**src/rtl/reg_dst_pipe_if.sv**
```systemverilog
// ----------------------------------------------------------------------------
// reg_dst_pipe_if
//   Groups the ID-stage control/field inputs and the per-stage destination
//   outputs of reg_dst_pipe into one bundle. Clock and reset stay outside.
//
//   Parameters
//     BITS_REGS : register address width
//     STAGES    : number of tracked pipeline stages (stage 0 = EX)
//
//   Signals (direction as seen by the pipe, i.e. the slave side)
//     i_stall           in   hold all stages
//     i_flush           in   load a bubble into stage 0
//     i_valid           in   ID-stage instruction valid
//     i_ctl_reg_dst     in   00 rt, 01 rd, 10 link register, 11 none
//     i_ctl_reg_write   in   instruction writes the register file
//     i_rt/i_rd/i_rs    in   register fields of the ID instruction
//     o_mux_register_rd out  combinational selected destination
//     o_dst_flat        out  stage k destination at [k*BITS_REGS +: BITS_REGS]
//     o_we_flat         out  stage k effective write enable
//     o_rs_hit/o_rt_hit out  stage k writes i_rs / i_rt
//     o_wb_dst/o_wb_we  out  last stage destination and write enable
// ----------------------------------------------------------------------------
interface reg_dst_pipe_if #(
    parameter int BITS_REGS = 5,
    parameter int STAGES    = 3
);
    logic                          i_stall;
    logic                          i_flush;
    logic                          i_valid;
    logic [1:0]                    i_ctl_reg_dst;
    logic                          i_ctl_reg_write;
    logic [BITS_REGS-1:0]          i_rt;
    logic [BITS_REGS-1:0]          i_rd;
    logic [BITS_REGS-1:0]          i_rs;
    logic [BITS_REGS-1:0]          o_mux_register_rd;
    logic [STAGES*BITS_REGS-1:0]   o_dst_flat;
    logic [STAGES-1:0]             o_we_flat;
    logic [STAGES-1:0]             o_rs_hit;
    logic [STAGES-1:0]             o_rt_hit;
    logic [BITS_REGS-1:0]          o_wb_dst;
    logic                          o_wb_we;

    // Driver side: the ID stage / hazard unit that feeds and observes the pipe
    modport master (
        output i_stall, i_flush, i_valid, i_ctl_reg_dst, i_ctl_reg_write,
               i_rt, i_rd, i_rs,
        input  o_mux_register_rd, o_dst_flat, o_we_flat, o_rs_hit, o_rt_hit,
               o_wb_dst, o_wb_we
    );

    // Pipe side
    modport slave (
        input  i_stall, i_flush, i_valid, i_ctl_reg_dst, i_ctl_reg_write,
               i_rt, i_rd, i_rs,
        output o_mux_register_rd, o_dst_flat, o_we_flat, o_rs_hit, o_rt_hit,
               o_wb_dst, o_wb_we
    );
endinterface

```
**src/rtl/reg_dst_pipe.sv**
```systemverilog
// ----------------------------------------------------------------------------
// reg_dst_pipe
//   Selects the write-back destination register (rt, rd or link register),
//   qualifies it with the register-write control, and carries destination plus
//   write enable through STAGES pipeline registers (EX .. WB) with stall and
//   flush. Every stage destination is exported for hazard/forwarding logic,
//   together with per-stage match flags against the ID-stage rs/rt fields.
//
//   Parameters
//     BITS_REGS : register address width
//     STAGES    : stages tracked, stage 0 = EX, stage STAGES-1 = WB (>= 1)
//     RA_ADDR   : destination used for the link select (truncated)
//
//   Ports
//     i_clk   : clock, rising edge
//     i_rst_n : asynchronous active-low reset
//     bus     : reg_dst_pipe_if slave (controls, fields, stage outputs)
// ----------------------------------------------------------------------------
module reg_dst_pipe #(
    parameter int BITS_REGS = 5,
    parameter int STAGES    = 3,
    parameter int RA_ADDR   = 31
) (
    input  logic                 i_clk,
    input  logic                 i_rst_n,
    reg_dst_pipe_if.slave        bus
);

    localparam logic [BITS_REGS-1:0] W_RA = BITS_REGS'(RA_ADDR);

    logic [BITS_REGS-1:0]        r_dst [STAGES];
    logic [STAGES-1:0]           r_we;

    logic [BITS_REGS-1:0]        w_sel;
    logic                        w_we_in;
    logic [STAGES*BITS_REGS-1:0] w_dst_flat;
    logic [STAGES-1:0]           w_rs_hit;
    logic [STAGES-1:0]           w_rt_hit;

    // Destination mux. The "no destination" code yields register 0, which
    // also makes the register-0 test below reject it.
    always_comb begin
        w_sel = '0;
        case (bus.i_ctl_reg_dst)
            2'b00:   w_sel = bus.i_rt;
            2'b01:   w_sel = bus.i_rd;
            2'b10:   w_sel = W_RA;
            default: w_sel = '0;
        endcase
    end

    // A write to register 0 has no architectural effect, so it is never
    // tracked as a producer.
    assign w_we_in = bus.i_valid & bus.i_ctl_reg_write &
                     (bus.i_ctl_reg_dst != 2'b11) & (w_sel != '0);

    // Stage registers. Flush only bubbles stage 0; the older stages still
    // obey stall so an instruction already past EX is never lost or doubled.
    always_ff @(posedge i_clk or negedge i_rst_n) begin
        if (!i_rst_n) begin
            for (int k = 0; k < STAGES; k++) begin
                r_dst[k] <= '0;
            end
            r_we <= '0;
        end else begin
            if (bus.i_flush) begin
                r_dst[0] <= '0;
                r_we[0]  <= 1'b0;
            end else if (!bus.i_stall) begin
                r_dst[0] <= w_sel;
                r_we[0]  <= w_we_in;
            end
            for (int k = 1; k < STAGES; k++) begin
                if (!bus.i_stall) begin
                    r_dst[k] <= r_dst[k-1];
                    r_we[k]  <= r_we[k-1];
                end
            end
        end
    end

    // Flatten stage destinations and compare them against the ID fields.
    // Register 0 is never reported as a hazard source.
    always_comb begin
        w_dst_flat = '0;
        w_rs_hit   = '0;
        w_rt_hit   = '0;
        for (int k = 0; k < STAGES; k++) begin
            w_dst_flat[k*BITS_REGS +: BITS_REGS] = r_dst[k];
            w_rs_hit[k] = r_we[k] & (r_dst[k] == bus.i_rs) & (bus.i_rs != '0);
            w_rt_hit[k] = r_we[k] & (r_dst[k] == bus.i_rt) & (bus.i_rt != '0);
        end
    end

    assign bus.o_mux_register_rd = w_sel;
    assign bus.o_dst_flat        = w_dst_flat;
    assign bus.o_we_flat         = r_we;
    assign bus.o_rs_hit          = w_rs_hit;
    assign bus.o_rt_hit          = w_rt_hit;
    assign bus.o_wb_dst          = r_dst[STAGES-1];
    assign bus.o_wb_we           = r_we[STAGES-1];

endmodule

```
**src/flat_wrapper.sv**
```systemverilog
// flat-port wrapper written by rule: the top's interface ports become plain ports
module reg_dst_pipe_flat 
#(
    parameter int BITS_REGS = 5,
    parameter int STAGES    = 3,
    parameter int RA_ADDR   = 31
)
  (i_clk, i_rst_n, bus_i_stall, bus_i_flush, bus_i_valid, bus_i_ctl_reg_dst, bus_i_ctl_reg_write, bus_i_rt, bus_i_rd, bus_i_rs, bus_o_mux_register_rd, bus_o_dst_flat, bus_o_we_flat, bus_o_rs_hit, bus_o_rt_hit, bus_o_wb_dst, bus_o_wb_we);
  reg_dst_pipe_if #(.BITS_REGS(BITS_REGS), .STAGES(STAGES)) bus_i ();
  input  logic i_clk;
  input  logic i_rst_n;
  input wire logic [$bits(bus_i.i_stall)-1:0] bus_i_stall;
  input wire logic [$bits(bus_i.i_flush)-1:0] bus_i_flush;
  input wire logic [$bits(bus_i.i_valid)-1:0] bus_i_valid;
  input wire logic [$bits(bus_i.i_ctl_reg_dst)-1:0] bus_i_ctl_reg_dst;
  input wire logic [$bits(bus_i.i_ctl_reg_write)-1:0] bus_i_ctl_reg_write;
  input wire logic [$bits(bus_i.i_rt)-1:0] bus_i_rt;
  input wire logic [$bits(bus_i.i_rd)-1:0] bus_i_rd;
  input wire logic [$bits(bus_i.i_rs)-1:0] bus_i_rs;
  output wire logic [$bits(bus_i.o_mux_register_rd)-1:0] bus_o_mux_register_rd;
  output wire logic [$bits(bus_i.o_dst_flat)-1:0] bus_o_dst_flat;
  output wire logic [$bits(bus_i.o_we_flat)-1:0] bus_o_we_flat;
  output wire logic [$bits(bus_i.o_rs_hit)-1:0] bus_o_rs_hit;
  output wire logic [$bits(bus_i.o_rt_hit)-1:0] bus_o_rt_hit;
  output wire logic [$bits(bus_i.o_wb_dst)-1:0] bus_o_wb_dst;
  output wire logic [$bits(bus_i.o_wb_we)-1:0] bus_o_wb_we;
  assign bus_i.i_stall = bus_i_stall;
  assign bus_i.i_flush = bus_i_flush;
  assign bus_i.i_valid = bus_i_valid;
  assign bus_i.i_ctl_reg_dst = bus_i_ctl_reg_dst;
  assign bus_i.i_ctl_reg_write = bus_i_ctl_reg_write;
  assign bus_i.i_rt = bus_i_rt;
  assign bus_i.i_rd = bus_i_rd;
  assign bus_i.i_rs = bus_i_rs;
  assign bus_o_mux_register_rd = bus_i.o_mux_register_rd;
  assign bus_o_dst_flat = bus_i.o_dst_flat;
  assign bus_o_we_flat = bus_i.o_we_flat;
  assign bus_o_rs_hit = bus_i.o_rs_hit;
  assign bus_o_rt_hit = bus_i.o_rt_hit;
  assign bus_o_wb_dst = bus_i.o_wb_dst;
  assign bus_o_wb_we = bus_i.o_wb_we;
  reg_dst_pipe #(.BITS_REGS(BITS_REGS), .STAGES(STAGES), .RA_ADDR(RA_ADDR)) u_core (.i_clk(i_clk), .i_rst_n(i_rst_n), .bus(bus_i));
endmodule
```
**config.mk**
```make
export PLATFORM = ihp-sg13g2
export DESIGN_NAME = reg_dst_pipe_flat
export DESIGN_NICKNAME = d
export VERILOG_FILES = /design/src/rtl/reg_dst_pipe_if.sv /design/src/rtl/reg_dst_pipe.sv /design/src/flat_wrapper.sv
export SDC_FILE = /design/constraint.sdc
export NUM_CORES = 1
export LEC_CHECK = 0
export BUFFER_PORTS_ARGS = -buffer_cell sg13g2_buf_2
export CAP_MARGIN = 10
export CORE_MARGIN = 24
export CORE_UTILIZATION = 44
export DETAILED_ROUTE_END_ITERATION = 12
export PLACE_DENSITY = 0.86
export REMOVE_ABC_BUFFERS = 1
export SLEW_MARGIN = 10
export SYNTH_ARGS = -nofsm -noshare
export SYNTH_HDL_FRONTEND = slang
export SYNTH_SLANG_ARGS = --single-unit
```
**constraint.sdc**
```tcl
create_clock -name i_clk -period 0.8 [get_ports i_clk]
set_input_delay 0.12 -clock i_clk [delete_from_list [all_inputs] [get_ports i_clk]]
set_output_delay 0.12 -clock i_clk [all_outputs]
set_load 0.1 [all_outputs]
```
==> results.json, run 1 <==
{
  "ys_seq_elements": 18,
  "io_buffers": 57,
  "gp_congestion": 0.6019,
  "dr_total_vias": 1541,
  "placed_area_sq_um": 3429,
  "wl_per_cell_microns": 35.82,
  "final_cell_mix": "44 x buf_2, 26 x buf_8, 23 x buf_1",
  "max-cap-violations": 0,
  "hold_viol": 0,
  "clkTransAtPathRegs_ps": 40,
  "critPathKind": "flop to output pin",
  "drtPass1Iterations": 5,
  "p_per_area_nw_per_um2": 822.0,
  "die-area_sq_um": 13940,
  "rows": 17,
  "fin_ws_ps": -423.1,
  "violations": "negative setup slack",
  "layoutNonFillerInstCount": 239,
  "clock_skew_ps": 4.947,
  "synth_top_area_frac": 0.4081,
  "pin_count": 58,
  "ant_nets": 0,
  "post-route-util": 0.8981,
  "cts_buffers": 5,
  "synthDistinctLibCells": 22,
  "core_sq_um": 4503,
  "viasPerCell": 6.448,
  "fin_crit_ps": 1223,
  "antenna_cells": 0,
  "power_mw": 3.325,
  "status": "finished, violations left",
  "end_kind": "output pin",
  "rrSetupSlack_ps": 110,
  "grt_max_degree": 9,
  "area_growth_pct": 87.15,
  "synthTopCellsByArea": "dfrbpq_1 41%, xnor2_1 13%, mux2_1 10%, xor2_1 6.7%, nand2b_1 4.2%",
  "clk_latency_ps": 190,
  "ir_drop_mv": 5.637,
  "grt_usage": 0.08251,
  "syn_inst": 128,
  "die_y_microns": 118.1,
  "netlist_area_sq_um": 2161,
  "routed_wirelength_microns": 8560,
  "holdWs_ps": 94.70,
  "layout-drive-gt1-share": 0.4895,
  "yosysSeqAreaShare": 0.4081,
  "clock-sinks": 18,
  "cp.arrival_ps": 1100,
  "worstMarginPinSlew_ps": 218.3,
  "hold_class": "input port to flop",
  "initial_utilization": 0.4799,
  "cts_tree": "built",
  "synth_top_cell_by_area": "dfrbpq_1",
  "htree_levels": 2,
  "layout_commonest_cell": "buf_2",
  "finish.net_count": 262,
  "leakagePower_nw": 91.55,
  "setup_viol_count_final": 7,
  "startpoint_type": "flop",
  "dp_hpwl_microns": 5710,
  "crit_fanout": 3,
  "fillers": 107,
  "period_share": 1.529,
  "die_w_microns": 118.1,
  "drv_fanout": 0,
  "rsz0062_at_grt": "yes",
  "antenna_found_initial": 0,
  "finalMaxSlewViolations": 0,
  "dp_cells": 228,
  "design_area_sq_um": 4044,
  "drt-initial-drc-count": 165,
  "root_buffer": "buf_4",
  "crit_required_ps": 680,
  "grt_remaining_overflow": 0,
  "syn_avg_cell_area_sq_um": 16.88,
  "yosys_warnings": 1,
  "grt_pass1_vias": 1443,
  "holdBufCountCts": 0,
  "grt_pass1_wl_microns": 12030,
  "clockBufferDepth": 2,
  "max_freq_mhz": 817.6,
  "taps": 0,
  "drc": 0,
  "slew_headroom": 0.9129
}
final cells by class:
| cell class | count | area, sq um | area share |
|---|---|---|---|
| timing repair buffer | 113 | 1809 | 0.4473 |
| multi-input combinational | 94 | 1203 | 0.2974 |
| sequential | 18 | 907.2 | 0.2243 |
| clock buffer | 5 | 72.58 | 0.01795 |
| inverter | 7 | 41.73 | 0.01032 |
| clock inverter | 2 | 10.89 | 0.002692 |
synthesized netlist by cell type:
cell       n
nand3b_1   1
mux2_1    12
o21ai_1    7
nor2_1     5
and2_1     1
nor4_2     1
xor2_1    10
nor4_1     7
a22oi_1    5
nand2b_1  10
buf_1      6
nor3_1     3
nor3_2     1
nand2_1    2
buf_2      3
xnor2_1   20
dfrbpq_1  18
inv_1      7
nor2b_1    1
nand4_1    6
a21oi_1    1
nor2_2     1
cells by family (layout without fill, tap and decap cells):
group | Yosys count | count (layout) | synth area share
flip-flops | 18 | 18 | 0.4081
multiplexers | 12 | 12 | 0.1008
AO/OA/AOI/OAI | 13 | 13 | 0.05869
buffers and inverters | 16 | 127 | 0.05038
XOR/XNOR | 30 | 30 | 0.2015
AND/OR/NAND/NOR | 39 | 39 | 0.1805
flip-flops by register name, summed over array words and instances, names as in the netlist:
| name | flops |
|---|---|
| u_core.bus.o_wb_dst | 5 |
| u_core.bus.o_we_flat | 3 |
| u_core.bus.o_dst_flat | 10 |
worst max-delay path: stages (launching register included):
cell,delay (ps)
dfrbpq_2,220
xnor2_1,120
nand4_1,170
nor3_1,170
buf_2,140
buf_16,90
metal layers:
metal	up-vias	routed length (microns)	GRT usage
Metal3	135	3208	0.1041
Metal2	728	4228	0.2330
Metal4	4	1110	0.01007
Metal1	674	-	-
Metal5	-	12	0
stage by stage:
step / TNS, ps / setup WS [ps]
after CTS: -1948 / -330.4
after detailed placement: -1125 / -191.5
after global routing: -2740 / -490.8
after global placement: -693.6 / -141.8
final: -2199 / -423.1
after floorplan: -14200 / -1715
what timing repair did:
| item | in CTS | in global routing |
|---|---|---|
| gates resized for setup | 63 | 27 |
| gates cloned | 0 | 0 |
| pin swaps | 3 | 3 |
| setup endpoints to repair | 32 | 33 |
| setup buffers | 1 | 4 |
path summary, 6_finish.rpt:
path                                           from                        to  cells past startpoint
setup reg to reg           u_core.bus.o_dst_flat[2]  u_core.bus.o_dst_flat[2]                      4
hold reg to reg            u_core.bus.o_dst_flat[8]    u_core.bus.o_wb_dst[3]                      2
min in group asynchronous                   i_rst_n    u_core.bus.o_wb_dst[3]                      1
setup / recovery           u_core.bus.o_dst_flat[7]           bus_o_rt_hit[1]                      5
max in group asynchronous                   i_rst_n   u_core.bus.o_we_flat[2]                      2
hold / removal                          bus_i_flush  u_core.bus.o_dst_flat[4]                      2
report_power, final:
group / switching (mW) / total, mW / internal [mW]
Combinational: 0.832 / 1.42 / 0.591
Clock: 0.249 / 0.487 / 0.238
Sequential: 0.0730 / 1.41 / 1.34
Note: power is estimated with default switching activity, not from simulation.
==> run 2, diff against run 1 <==
--- a/config.mk
+++ b/config.mk
@@ -12,6 +12,7 @@
 export DETAILED_ROUTE_END_ITERATION = 12
 export PLACE_DENSITY = 0.86
 export REMOVE_ABC_BUFFERS = 1
+export SETUP_SLACK_MARGIN = 0.5
 export SLEW_MARGIN = 10
 export SYNTH_ARGS = -nofsm -noshare
 export SYNTH_HDL_FRONTEND = slang
==> results.json, run 2 <==
{
  "dp_cells": 228,
  "dp_hpwl_microns": 5710,
  "clock-sinks": 18,
  "haltStage": "4_1_cts",
  "synth_top_area_frac": 0.4081,
  "ys_seq_elements": 18,
  "yosysSeqAreaShare": 0.4081,
  "post-cts-setup-buffers": 16,
  "synthFlopType": "dfrbpq_1",
  "root_buffer": "buf_4",
  "cts_buffers": 5,
  "initial_utilization": 0.4799,
  "rows": 17,
  "netlist_area_sq_um": 2161,
  "yosys_warnings": 1,
  "gp_congestion": 0.6019,
  "htree_levels": 2,
  "clockBufferDepth": 2,
  "synth_commonest_cells": "20 x xnor2_1, 18 x dfrbpq_1, 12 x mux2_1",
  "pre_cts_ws_ps": -191.5,
  "holdBufCountCts": 0,
  "io_buffers": 57,
  "syn_avg_cell_area_sq_um": 16.88,
  "die_y_microns": 118.1,
  "synth_top_cell_by_area": "dfrbpq_1",
  "status": "did not finish",
  "synth_most_common_cell": "xnor2_1",
  "syn_inst": 128,
  "synthTopCellsByArea": "dfrbpq_1 41%, xnor2_1 13%, mux2_1 10%, xor2_1 6.7%, nand2b_1 4.2%",
  "cts_resized": 161,
  "pin_count": 58,
  "synthDistinctLibCells": 22,
  "error_line": "[ERROR DPL-0038] Utilization greater than 100%, impossible to legalize",
  "die_w_microns": 118.1
}
==> run 2: cell counts after synthesis <==
No cell type changed its count.
==> run 2: cells by family after synthesis <==
family / after synthesis / synth area share
compound gates: 13 / 0.05869
xor+xnor: 30 / 0.2015
buf+inv: 16 / 0.05038
flops: 18 / 0.4081
mux: 12 / 0.1008
simple gates: 39 / 0.1805
==> run 2: per-stage QoR <==
step / cell area, sq um / utilization
floorplan: 2090 / -
global placement: 3429 / 0.7615
detailed placement: 3429 / 0.7615
==> run 3, diff against run 2 <==
--- a/config.mk
+++ b/config.mk
@@ -7,12 +7,11 @@
 export LEC_CHECK = 0
 export BUFFER_PORTS_ARGS = -buffer_cell sg13g2_buf_2
 export CAP_MARGIN = 10
-export CORE_MARGIN = 24
-export CORE_UTILIZATION = 44
+export CORE_AREA = 24 24 115 118
 export DETAILED_ROUTE_END_ITERATION = 12
-export PLACE_DENSITY = 0.86
+export DIE_AREA = 0 0 139 142
+export PLACE_DENSITY_LB_ADDON = 0.15
 export REMOVE_ABC_BUFFERS = 1
-export SETUP_SLACK_MARGIN = 0.5
 export SLEW_MARGIN = 10
 export SYNTH_ARGS = -nofsm -noshare
 export SYNTH_HDL_FRONTEND = slang
==> constraint.sdc (replaced) <==
create_clock -name i_clk -period 1.05 [get_ports i_clk]
set_input_delay 0.1575 -clock i_clk [delete_from_list [all_inputs] [get_ports i_clk]]
set_output_delay 0.1575 -clock i_clk [all_outputs]
set_load 0.1 [all_outputs]
==> results.json, run 3 (synthesized netlist as in run 1, its figures left out) <==
{
  "dr_total_vias": 1152,
  "ant_nets": 0,
  "drt-initial-drc-count": 32,
  "crit_required_ps": 890,
  "clockBufferDepth": 2,
  "drv_fanout": 0,
  "min_from": "bus_i_flush",
  "die_w_microns": 139,
  "critPathKind": "flop to output pin",
  "htree_levels": 2,
  "r2r_end": "u_core.bus.o_dst_flat[4]",
  "io_buffers": 57,
  "drtPass1Iterations": 4,
  "core_sq_um": 8230,
  "rows": 24,
  "finish.net_count": 232,
  "grt_pass1_vias": 1340,
  "gp_congestion": 0.5473,
  "antenna_found_initial": 0,
  "placed_area_sq_um": 3017,
  "max_freq_mhz": 850.5,
  "largest_register_ffs": 10,
  "top_layer": "Metal4",
  "fin_ws_ps": -125.8,
  "finalMaxSlewViolations": 0,
  "dr_wl_metal3_microns": 2993,
  "startpoint_type": "flop",
  "pin_count": 58,
  "drc": 0,
  "fin_crit_ps": 1176,
  "status": "finished, violations left",
  "holdPathStages": 2,
  "antenna_cells": 0,
  "post-route-util": 0.3856,
  "violations": "negative setup slack",
  "final_cell_mix": "59 x buf_2, 20 x xnor2_1, 18 x buf_1",
  "reg2reg_depth": 5,
  "cpMaxStageDelayCell": "dfrbpq_2",
  "critPathMaxStageDelay_ps": 210,
  "end_kind": "output pin",
  "clk_latency_ps": 190,
  "dp_hpwl_microns": 5271,
  "hold_class": "input port to flop",
  "hold_viol": 0,
  "holdBufCountCts": 0,
  "clkTransAtPathRegs_ps": 40,
  "clock_skew_ps": 4.491,
  "p_per_area_nw_per_um2": 681.3,
  "worstMarginPinSlew_ps": 220.7,
  "reg2reg_from": "u_core.bus.o_dst_flat[4]",
  "leakagePower_nw": 336.0,
  "setup_viol_count_final": 6,
  "rsz0062_at_grt": "yes",
  "die-area_sq_um": 19740,
  "routed_wirelength_microns": 6222,
  "setup_tns_ps": -522.0,
  "wirelength_metal2_microns": 3162,
  "viasPerCell": 5.512,
  "root_buffer": "buf_4",
  "crit_chain": "xnor2_1 > nand4_1 > nor4_1 > buf_2 > buf_16",
  "rrSetupSlack_ps": 360,
  "crit_fanout": 3,
  "grt_usage": 0.04464,
  "period_share": 1.120,
  "grt_pass1_wl_microns": 9532,
  "design_area_sq_um": 3173,
  "grt_remaining_overflow": 0,
  "grt_max_degree": 9,
  "cts_tree": "built",
  "cp.arrival_ps": 1020,
  "layout-drive-gt1-share": 0.4163,
  "die_y_microns": 142,
  "cts_buffers": 5,
  "wl_per_cell_microns": 29.77,
  "min_to": "u_core.bus.o_dst_flat[4]",
  "metal4_length_microns": 66,
  "initial_utilization": 0.2626,
  "area_growth_pct": 46.85,
  "clock-sinks": 18,
  "max-cap-violations": 0,
  "taps": 0,
  "layout_commonest_cell": "buf_2",
  "ir_drop_mv": 2.810,
  "slew_headroom": 0.9120
}
-- run 3: worst max path at each step --
| stage | slack, ps | startpoint | end |
|---|---|---|---|
| after floorplan | -1500 | u_core.bus.o_wb_dst[2] | bus_o_rs_hit[2] |
| after global placement | -10 | bus_i_rs[2] | bus_o_rs_hit[2] |
| after detailed placement | -10 | bus_i_rs[4] | bus_o_rs_hit[0] |
| after CTS | -150 | u_core.bus.o_dst_flat[7] | bus_o_rs_hit[1] |
| after global routing | -180 | u_core.bus.o_dst_flat[6] | bus_o_rs_hit[1] |
| final | -130 | u_core.bus.o_dst_flat[2] | bus_o_rs_hit[0] |
-- run 3: critical path, delay by kind of cell, from the launching register on --
kind / cells / cell delay, ps
and+or+nand+nor: 2 / 300
buffers and inverters: 2 / 230
DFF: 1 / 210
xor gates and xnor gates: 1 / 90
-- run 3: final cells by class --
class	count	area, sq um
multi-input cells	94	1214
clock inverters	2	10.89
flip-flops and latches	18	899.9
fillers	542	5057
clock buffers	5	72.58
inverters	7	38.10
repair buffers	83	938.0
-- run 3: stage by stage --
step                      worst slack [ps]  power (mW)  instances  hold WS, ps
after floorplan                      -1503       1.595        119        213.4
after global placement              -11.89       1.814        201        340.1
after detailed placement            -13.43       1.818        201        341.3
after CTS                           -150.4       2.172        209        140.6
after global routing                -181.3       2.258        209        149.8
final                               -125.8       2.162        209        150.6
-- run 3: timing repair --
| action | CTS | global route |
|---|---|---|
| gates resized for setup | 9 | 7 |
| setup buffers | 1 | 0 |
| pin swaps | 4 | 3 |
| setup endpoints to repair | 6 | 6 |
-- run 3: metal layers --
metal,global-route usage,vias up
Metal2,0.1071,524
Metal3,0.07529,11
Metal4,0,0
Metal1,-,617
Metal5,0,-
-- run 3: report_power, final --
part | internal, mW | total, mW | switching [mW]
sequential | 1.02 | 1.07 | 0.0526
combinational | 0.207 | 0.749 | 0.541
clock | 0.181 | 0.343 | 0.162
==> run 4, diff against run 3 <==
--- a/config.mk
+++ b/config.mk
@@ -7,10 +7,10 @@
 export LEC_CHECK = 0
 export BUFFER_PORTS_ARGS = -buffer_cell sg13g2_buf_2
 export CAP_MARGIN = 10
-export CORE_AREA = 24 24 115 118
+export CORE_AREA = 30 30 121 124
 export DETAILED_ROUTE_END_ITERATION = 12
-export DIE_AREA = 0 0 139 142
-export PLACE_DENSITY_LB_ADDON = 0.15
+export DIE_AREA = 0 0 151 154
+export PLACE_DENSITY = 0.52
 export REMOVE_ABC_BUFFERS = 1
 export SLEW_MARGIN = 10
 export SYNTH_ARGS = -nofsm -noshare
==> results.json, run 4 (synthesized netlist as in run 1, its figures left out) <==
{
  "die_w_microns": 151,
  "wirelength_metal2_microns": 2923,
  "area_growth_pct": 46.01,
  "drt-initial-drc-count": 28,
  "final_cell_mix": "58 x buf_2, 20 x xnor2_1, 17 x buf_1",
  "crit_start": "u_core.bus.o_dst_flat[4]",
  "metal4_length_microns": 100,
  "dp_cells": 200,
  "antenna_cells": 0,
  "hold_viol": 0,
  "dr_wl_metal3_microns": 3336,
  "crit_required_ps": 890,
  "core_sq_um": 8230,
  "routed_wirelength_microns": 6361,
  "post-cts-setup-buffers": 0,
  "cts_tree": "built",
  "grt_pass1_vias": 1248,
  "clock_skew_ps": 2.947,
  "drc": 0,
  "critPathKind": "flop to output pin",
  "gp_congestion": 0.5482,
  "fin_crit_ps": 1161,
  "min_from": "bus_i_flush",
  "startpoint_type": "flop",
  "finalMaxSlewViolations": 0,
  "clockBufferDepth": 2,
  "hold_class": "input port to flop",
  "violations": "negative setup slack",
  "fin_ws_ps": -110.8,
  "finish.net_count": 230,
  "dr_total_vias": 1104,
  "post-route-util": 0.3834,
  "power_mw": 2.152,
  "p_per_area_nw_per_um2": 682.1,
  "grt_max_degree": 9,
  "max-cap-violations": 0,
  "layout_commonest_cell": "buf_2",
  "layout-drive-gt1-share": 0.4106,
  "worstMarginPinSlew_ps": 234.0,
  "top_layer": "Metal4",
  "dp_hpwl_microns": 5408,
  "antenna_found_initial": 0,
  "drtPass1Iterations": 4,
  "holdBufCountCts": 0,
  "grt_pass1_wl_microns": 9129,
  "ir_drop_mv": 5.622,
  "rsz0062_at_grt": "yes",
  "clkTransAtPathRegs_ps": 40,
  "io_buffers": 57,
  "max_freq_mhz": 861.5,
  "ant_nets": 0,
  "pin_count": 58,
  "leakagePower_nw": 335.2,
  "clk_latency_ps": 190,
  "root_buffer": "buf_4",
  "end_kind": "output pin",
  "drv_fanout": 0,
  "clock-sinks": 18,
  "die-area_sq_um": 23250,
  "wl_per_cell_microns": 30.73,
  "layoutNonFillerInstCount": 207,
  "cp.arrival_ps": 1000,
  "status": "finished, violations left",
  "period_share": 1.106,
  "grt_usage": 0.03815,
  "htree_levels": 2,
  "rows": 24,
  "cts_buffers": 5,
  "viasPerCell": 5.333,
  "grt_remaining_overflow": 0,
  "crit_fanout": 3,
  "die_y_microns": 154,
  "largest_register_ffs": 10,
  "reg2reg_from": "u_core.bus.o_dst_flat[1]",
  "initial_utilization": 0.2626,
  "slew_headroom": 0.9067,
  "setup_viol_count_final": 6,
  "taps": 0
}
==> run 4: cell count changes in the layout (fill, tap and decap cells not counted), sizes merged <==
cell  previous run  this run
buf             88        86
==> run 4: layout make-up <==
| type | count | area (sq um) |
|---|---|---|
| Sequential cell | 18 | 898.1 |
| Multi-Input combinational cell | 94 | 1214 |
| Inverter | 7 | 38.10 |
| Timing Repair Buffer | 81 | 921.7 |
| Clock buffer | 5 | 72.58 |
| Clock inverter | 2 | 10.89 |
| Fill cell | 544 | 5075 |
==> run 4: power by group <==
group / total (mW) / switching [mW] / internal (mW)
logic: 0.741 / 0.536 / 0.205
clock network: 0.337 / 0.156 / 0.180
registers: 1.07 / 0.0571 / 1.02
total: 2.15 / 0.749 / 1.40
==> run 4: repair_timing <==
item / CTS / global route
setup endpoints to repair: 6 / 6
resized for setup: 17 / 0
pin swaps: 7 / 0
==> run 4: path summary, 6_finish.rpt <==
check                                            to  slack (ps)  cells after the start
min                        u_core.bus.o_dst_flat[0]         150                      2
min reg2reg                  u_core.bus.o_wb_dst[4]         350                      1
min in group asynchronous  u_core.bus.o_dst_flat[1]         160                      1
max in group asynchronous  u_core.bus.o_dst_flat[4]         600                      2
max reg2reg                u_core.bus.o_dst_flat[1]         430                      4
max                                 bus_o_rs_hit[0]        -110                      5
==> run 4: per-layer routing <==
metal	global-route usage	vias to the layer above
Metal1	-	612
Metal2	0.08183	484
Metal3	0.07134	8
Metal4	0	0
Metal5	0	-
==> run 4: critical path: stages, from the launching register on <==
cell and delay (ps):
dfrbpq_2 200, xnor2_1 90, nand4_1 180, nor4_2 120, buf_2 130, buf_16 90
==> run 4: metrics by stage <==
stage                     area (sq um)  hold WS [ps]  setup TNS [ps]  worst slack [ps]
after floorplan                   2090         213.4           -8659             -1503
after global routing              3155         144.9           -1020            -200.3
after CTS                         3155         144.6          -709.0            -138.9
after detailed placement          3005         346.2          -97.69            -39.00
final                             3155         152.3          -552.0            -110.8
after global placement            3005         344.9          -64.28            -38.09
